[src/rtl/servo_pkg.sv]
// Shared state type and default constants for the servo lock controller.
package servo_pkg;

  typedef enum logic [1:0] {
    StClosed,
    StOpening,
    StHold,
    StClosing
  } servo_state_e;

  localparam int unsigned SERVO_OPEN_DEF   = 40;
  localparam int unsigned SERVO_CLOSED_DEF = 90;
  localparam int unsigned SERVO_ANGLE_W    = 8;
  localparam int unsigned SERVO_CNT_W      = 28;

endpackage

[src/rtl/servo_ramp.sv]
// Servo angle register with optional 1-degree-per-step slew toward a target.
// SERVO_LOCK_SLEW_EN selects the ramp; otherwise the angle jumps on sync_i.
module servo_ramp
  import servo_pkg::*;
#(
  parameter int unsigned ANGLE_W      = SERVO_ANGLE_W,
  parameter int unsigned CLOSED_ANGLE = SERVO_CLOSED_DEF,
  parameter int unsigned STEP_CYCLES  = 120000,
  parameter int unsigned CNT_W        = SERVO_CNT_W
) (
  input  logic               clk,
  input  logic               rst_n,
  input  logic [ANGLE_W-1:0] target_i,
  input  logic               en_i,
  input  logic               sync_i,
  output logic [ANGLE_W-1:0] angle_o,
  output logic               at_target_o
);

  logic [ANGLE_W-1:0] angle_q, angle_d;

  assign angle_o     = angle_q;
  assign at_target_o = (angle_q == target_i);

  if (STEP_CYCLES < 1 || CNT_W < 1) begin : g_bad_param
    $error("servo_ramp: STEP_CYCLES and CNT_W must be at least 1");
  end

`ifdef SERVO_LOCK_SLEW_EN
  logic [CNT_W-1:0] step_q, step_d;

  // A state change restarts the step timer so a reversal waits a full step.
  always_comb begin
    angle_d = angle_q;
    step_d  = '0;
    if (!sync_i && en_i && !at_target_o) begin
      if (step_q == CNT_W'(STEP_CYCLES - 1)) begin
        angle_d = (angle_q < target_i) ? angle_q + ANGLE_W'(1) : angle_q - ANGLE_W'(1);
      end else begin
        step_d = step_q + CNT_W'(1);
      end
    end
  end

  always_ff @(posedge clk or negedge rst_n) begin
    if (!rst_n) begin
      step_q <= '0;
    end else begin
      step_q <= step_d;
    end
  end
`else
  always_comb begin
    angle_d = angle_q;
    if (sync_i || en_i) begin
      angle_d = target_i;
    end
  end
`endif

  always_ff @(posedge clk or negedge rst_n) begin
    if (!rst_n) begin
      angle_q <= ANGLE_W'(CLOSED_ANGLE);
    end else begin
      angle_q <= angle_d;
    end
  end

endmodule

[src/rtl/servo_lock_ctrl.sv]
// Locker servo controller: open on pw_true, hold, then close; force_close wins.
// Define SERVO_LOCK_SLEW_EN to ramp the angle at STEP_CYCLES per degree.
module servo_lock_ctrl
  import servo_pkg::*;
#(
  parameter int unsigned ANGLE_W      = SERVO_ANGLE_W,
  parameter int unsigned OPEN_ANGLE   = SERVO_OPEN_DEF,
  parameter int unsigned CLOSED_ANGLE = SERVO_CLOSED_DEF,
  parameter int unsigned HOLD_CYCLES  = 60000000,
  parameter int unsigned STEP_CYCLES  = 120000,
  parameter int unsigned CNT_W        = SERVO_CNT_W
) (
  input  logic               clk,
  input  logic               rst_n,
  input  logic               pw_true,
  input  logic               force_close,
  output logic [ANGLE_W-1:0] rotate_angle,
  output logic               is_open,
  output logic               busy
);

  localparam logic [ANGLE_W-1:0] OpenA    = ANGLE_W'(OPEN_ANGLE);
  localparam logic [ANGLE_W-1:0] ClosedA  = ANGLE_W'(CLOSED_ANGLE);
  localparam logic [CNT_W-1:0]   HoldLast = CNT_W'(HOLD_CYCLES - 1);

  if (OPEN_ANGLE == CLOSED_ANGLE || HOLD_CYCLES < 1) begin : g_bad_param
    $error("servo_lock_ctrl: angles must differ and HOLD_CYCLES must be at least 1");
  end

  servo_state_e       state_q, state_d;
  logic [CNT_W-1:0]   hold_q, hold_d;
  logic               is_open_q, busy_q;
  logic [ANGLE_W-1:0] target;
  logic               at_target, open_req, hold_done;

  assign open_req  = pw_true && !force_close;
  assign hold_done = (hold_q == HoldLast) && !pw_true;

  // Target follows the direction the FSM is heading this cycle, independent of at_target.
  always_comb begin
    target = ClosedA;
    unique case (state_q)
      StClosed, StClosing: if (open_req) target = OpenA;
      StOpening:           if (!force_close) target = OpenA;
      StHold:              if (!force_close && !hold_done) target = OpenA;
      default:             target = ClosedA;
    endcase
  end

  always_comb begin
    state_d = state_q;
    hold_d  = '0;
    unique case (state_q)
      StClosed: if (open_req) state_d = StOpening;
      StOpening: begin
        if (force_close)    state_d = StClosing;
        else if (at_target) state_d = StHold;
      end
      StHold: begin
        if (force_close || hold_done) begin
          state_d = StClosing;
        end else if (!pw_true) begin
          hold_d = (hold_q == '1) ? hold_q : hold_q + CNT_W'(1);
        end
      end
      StClosing: begin
        if (open_req)       state_d = StOpening;
        else if (at_target) state_d = StClosed;
      end
      default: state_d = StClosed;
    endcase
  end

  always_ff @(posedge clk or negedge rst_n) begin
    if (!rst_n) begin
      state_q   <= StClosed;
      hold_q    <= '0;
      is_open_q <= 1'b0;
      busy_q    <= 1'b0;
    end else begin
      state_q   <= state_d;
      hold_q    <= hold_d;
      is_open_q <= (state_d == StHold);
      busy_q    <= (state_d == StOpening) || (state_d == StClosing);
    end
  end

  servo_ramp #(
    .ANGLE_W      (ANGLE_W),
    .CLOSED_ANGLE (CLOSED_ANGLE),
    .STEP_CYCLES  (STEP_CYCLES),
    .CNT_W        (CNT_W)
  ) u_ramp (
    .clk         (clk),
    .rst_n       (rst_n),
    .target_i    (target),
    .en_i        ((state_q == StOpening) || (state_q == StClosing)),
    .sync_i      (state_d != state_q),
    .angle_o     (rotate_angle),
    .at_target_o (at_target)
  );

  assign is_open = is_open_q;
  assign busy    = busy_q;

endmodule

[config.mk]
export PLATFORM = ihp-sg13g2
export DESIGN_NAME = servo_lock_ctrl
export DESIGN_NICKNAME = d
export VERILOG_FILES = /design/src/rtl/servo_pkg.sv /design/src/rtl/servo_ramp.sv /design/src/rtl/servo_lock_ctrl.sv
export SDC_FILE = /design/constraint.sdc
export NUM_CORES = 1
export LEC_CHECK = 0
export ABC_AREA = 1
export CAP_MARGIN = 5
export CORE_MARGIN = 18
export CORE_UTILIZATION = 60
export CTS_BUF_LIST = sg13g2_buf_8 sg13g2_buf_16
export CTS_CLUSTER_DIAMETER = 100
export DETAILED_ROUTE_END_ITERATION = 8
export DONT_BUFFER_PORTS = 1
export GPL_ROUTABILITY_DRIVEN = 0
export PLACE_DENSITY_LB_ADDON = 0.12
export SYNTH_ARGS = -nofsm -noshare
export SYNTH_HDL_FRONTEND = slang
export SYNTH_HIERARCHICAL = 1
export SYNTH_SLANG_ARGS = --single-unit
[constraint.sdc]
create_clock -name clk -period 3.2 [get_ports clk]
set_input_delay 0.64 -clock clk [delete_from_list [all_inputs] [get_ports clk]]
set_output_delay 0.64 -clock clk [all_outputs]
set_load 0.02 [all_outputs]
==> results.md <==
* Status: complete, no violations
* Die height at 115.6 um
* Number of max-cap violations at 0
* Final hold vios at 0
* Share of layout cells above drive strength 1 at 0.07380
* Port Buffer Count at 0
* Cell mode on critical path: nand2_1
* Routed length on Metal3 at 2487 um
* DRT Metal2 WL at 2799 um
* Post-synth top cells: nand2_1 (48), inv_1 (42), dfrbpq_1 (39)
* Initial Util at 0.6345
* Gates resized, CTS repair at 0
* Area growth from synthesis to layout at 6.447%
* Vias in the first global route at 1591
* Area of the multi-input gates at 0.001586 sq mm
* Initial DRC Count at 75
* Post-Syn Instances at 256
* # IOs at 14
* Tot Pwr at 1208 uW
* Final Max Tran Viols at 0
* RSZ-0062 raised after global routing: no
* Avg Synthesized Cell Area at 14.84 sq um
* Register area share after synthesis at 0.5029
* Core area at 0.005988 sq mm
* HPWL after DPL at 4011 um
* Clk root buf: buf_8
* Taps Inserted at 0
* Drc violations at 0
* Most frequent cell after synthesis: nand2_1
* Worst min-delay path class: flip-flop to flip-flop
* TritonCTS clock tree: built
* Row count at 20
* Top-area cell type share of the netlist area at 0.5029
* Initial antenna violation count at 0
* Max stage delay on crit path at 0.19 ns
* Primary FF master, synth: dfrbpq_1
* Tmin final at 2.670 ns
* Skew final at 0.001939 ns
* DIE WIDTH at 115.6 um
* Vias per cell at 5.830
* Crit. End Element: flip-flop
* Pins over their fanout limit at 0
* Clock buffer count from CTS at 9
* CP top delay family: simple AND/OR/NAND/NOR gates
* Hold slack at 0.2857 ns
* Final Cycle Share at 0.8342
* Synth cell types at 27
* CP Max Fanout at 7
* Crit path DAT at 2.70 ns
* Max VDD drop at 4938 uV
* Wire length of the first global-routing pass at 8935 um
* Flops & latches, synth at 39
* Setup TNS at 0 ns
* Die footprint at 0.01336 sq mm
* Mapped Area at 0.003799 sq mm
* Crit-path slowest cell: buf_1
* Routed length per placed instance at 19.81 um
* Pleak at 0.1378 uW
* Worst Path Required at 3.23 ns
* N_diodes at 0
* Router iterations before antenna repair at 4
* Worst-Skew Late Latency at 0.17 ns
* H-tree depth at 3
* Clock Sinks at 39
* Yosys warns at 4
* CP startpoint kind: input port
* Power density over the cells at 298.6 mW/mm^2
* Crit Path Class: input port to flip-flop
* Post-CTS setup repair buffer count at 0
* Crit-path cells: nor3_1 > nand4_1 > nor4_1 > nand2_1 > nand2_1 > nand2b_1 > o21ai_1 > inv_1 > xor2_1 > nor2_1 > nand2_1 > nor2_1 > o21ai_1 > nand3b_1 > nand2b_1 > nand3_1 > nor2_2 > buf_1 > nand2_1 > o21ai_1
* GRT overflow at 0
* Overall routed net length at 5369 um
* Setup-failing EPs final at 0
* Clock Path Buffers at 2
* Fill cell count at 298
* Final antenna-violating net count at 0
* Reg area at 0.001911 sq mm
* Achievable Freq at 374.6 MHz
* Total Nets Final at 276
* Metal4 wire length at 82 um
* Top routing layer in use: Metal4
* Vias at 1580
* Hold Buf Count CTS at 0
* Largest net degree at the start of global routing at 40
* Post-synth top area cell: dfrbpq_1
* Worst Path Buf+Inv at 2
* Tot GR Track Use at 0.05877
* Synth area leaders: dfrbpq_1 (50%), nand2_1 (9.2%), inv_1 (6.0%)
* CTS clk-pin slew, worst paths at 0.03 ns
* Worst-Margin Slew at 0.4946 ns
* Max-slew headroom at 0.8027
[logic make-up (layout without fill, tap and decap cells)]
kind of cell,count (synthesis),after routing,share of synthesized area
mux,4,4,0.02006
simple gates,113,113,0.2550
other cells,2,8,0.003821
flops,39,39,0.5029
buf+inv,48,57,0.07594
xor+xnor,12,12,0.04585
compound gates,38,38,0.09641
[metrics by stage]
step                utilization  worst slack (ns)  instance area, sq um  cells
global placement         0.6391            0.4938                  3827    261
global route             0.6755            0.2269                  4044    271
floorplan                     -            0.7944                  3843    262
CTS                      0.6755            0.5333                  4044    271
detailed placement       0.6391            0.3791                  3827    261
finish                   0.6755            0.5304                  4044    271
[final timing paths]
kind | startpoint | endpoint | slack [ns] | cells past startpoint
setup / recovery | pw_true | u_ramp/angle_o[6] | 0.53 | 20
hold / removal | hold_q[17] | hold_q[17] | 0.29 | 2
setup reg to reg | hold_q[0] | u_ramp/angle_o[6] | 0.54 | 21
hold reg to reg | hold_q[17] | hold_q[17] | 0.29 | 2
max in group asynchronous | rst_n | hold_q[12] | 2.60 | 0
min in group asynchronous | rst_n | u_ramp/angle_o[5] | 0.57 | 0
[final cells by class]
class / instances / share of cell area
tie: 8 / 0.01436
inverter: 42 / 0.05653
multi-input combinational: 167 / 0.3921
sequential: 39 / 0.4724
timing repair buffer: 5 / 0.01077
clock buffer: 9 / 0.05249
clock inverter: 1 / 0.001346
[cells in the final DEF, fill, tap and decap left out]
| cell type | synthesis | layout |
|---|---|---|
| a21o_1 | 3 | 3 |
| a21oi_1 | 12 | 12 |
| a22oi_1 | 6 | 6 |
| buf_1 | 5 | 4 |
| buf_4 | 0 | 1 |
| buf_8 | 1 | 9 |
| dfrbpq_1 | 39 | 39 |
| inv_1 | 42 | 43 |
| mux2_1 | 2 | 2 |
| mux2_2 | 2 | 2 |
| nand2_1 | 48 | 48 |
| nand2_2 | 1 | 1 |
| nand2b_1 | 5 | 5 |
| nand2b_2 | 1 | 1 |
| nand3_1 | 9 | 9 |
| nand3b_1 | 1 | 1 |
| nand4_1 | 7 | 7 |
| nor2_1 | 21 | 21 |
| nor2_2 | 1 | 1 |
| nor2b_1 | 3 | 3 |
| nor3_1 | 7 | 7 |
| nor3_2 | 5 | 5 |
| nor4_1 | 4 | 4 |
| o21ai_1 | 17 | 17 |
| tiehi | 1 | 2 |
| tielo | 1 | 6 |
| xnor2_1 | 8 | 8 |
| xor2_1 | 4 | 4 |
[registers in the layout (all words and copies together) (netlist names)]
register	flops
is_open	1
u_ramp/angle_o	8
busy	1
state_q	1
hold_q	28
[layer usage]
metal   vias up  GRT usage
Metal5        -          0
Metal4        0          0
Metal3       25    0.09903
Metal2      679     0.1411
Metal1      876          -
[power breakdown]
group          switching, uW  internal (uW)
clock                    121            207
sequential              31.0            713
combinational           74.4           61.7
[tightest hold or removal path, delay by kind of cell (launching register included)]
family	cells	cell delay, ns
AO/OA/AOI/OAI	2	0.08
flip-flops	1	0.17
(Power assumes the default switching activity.)
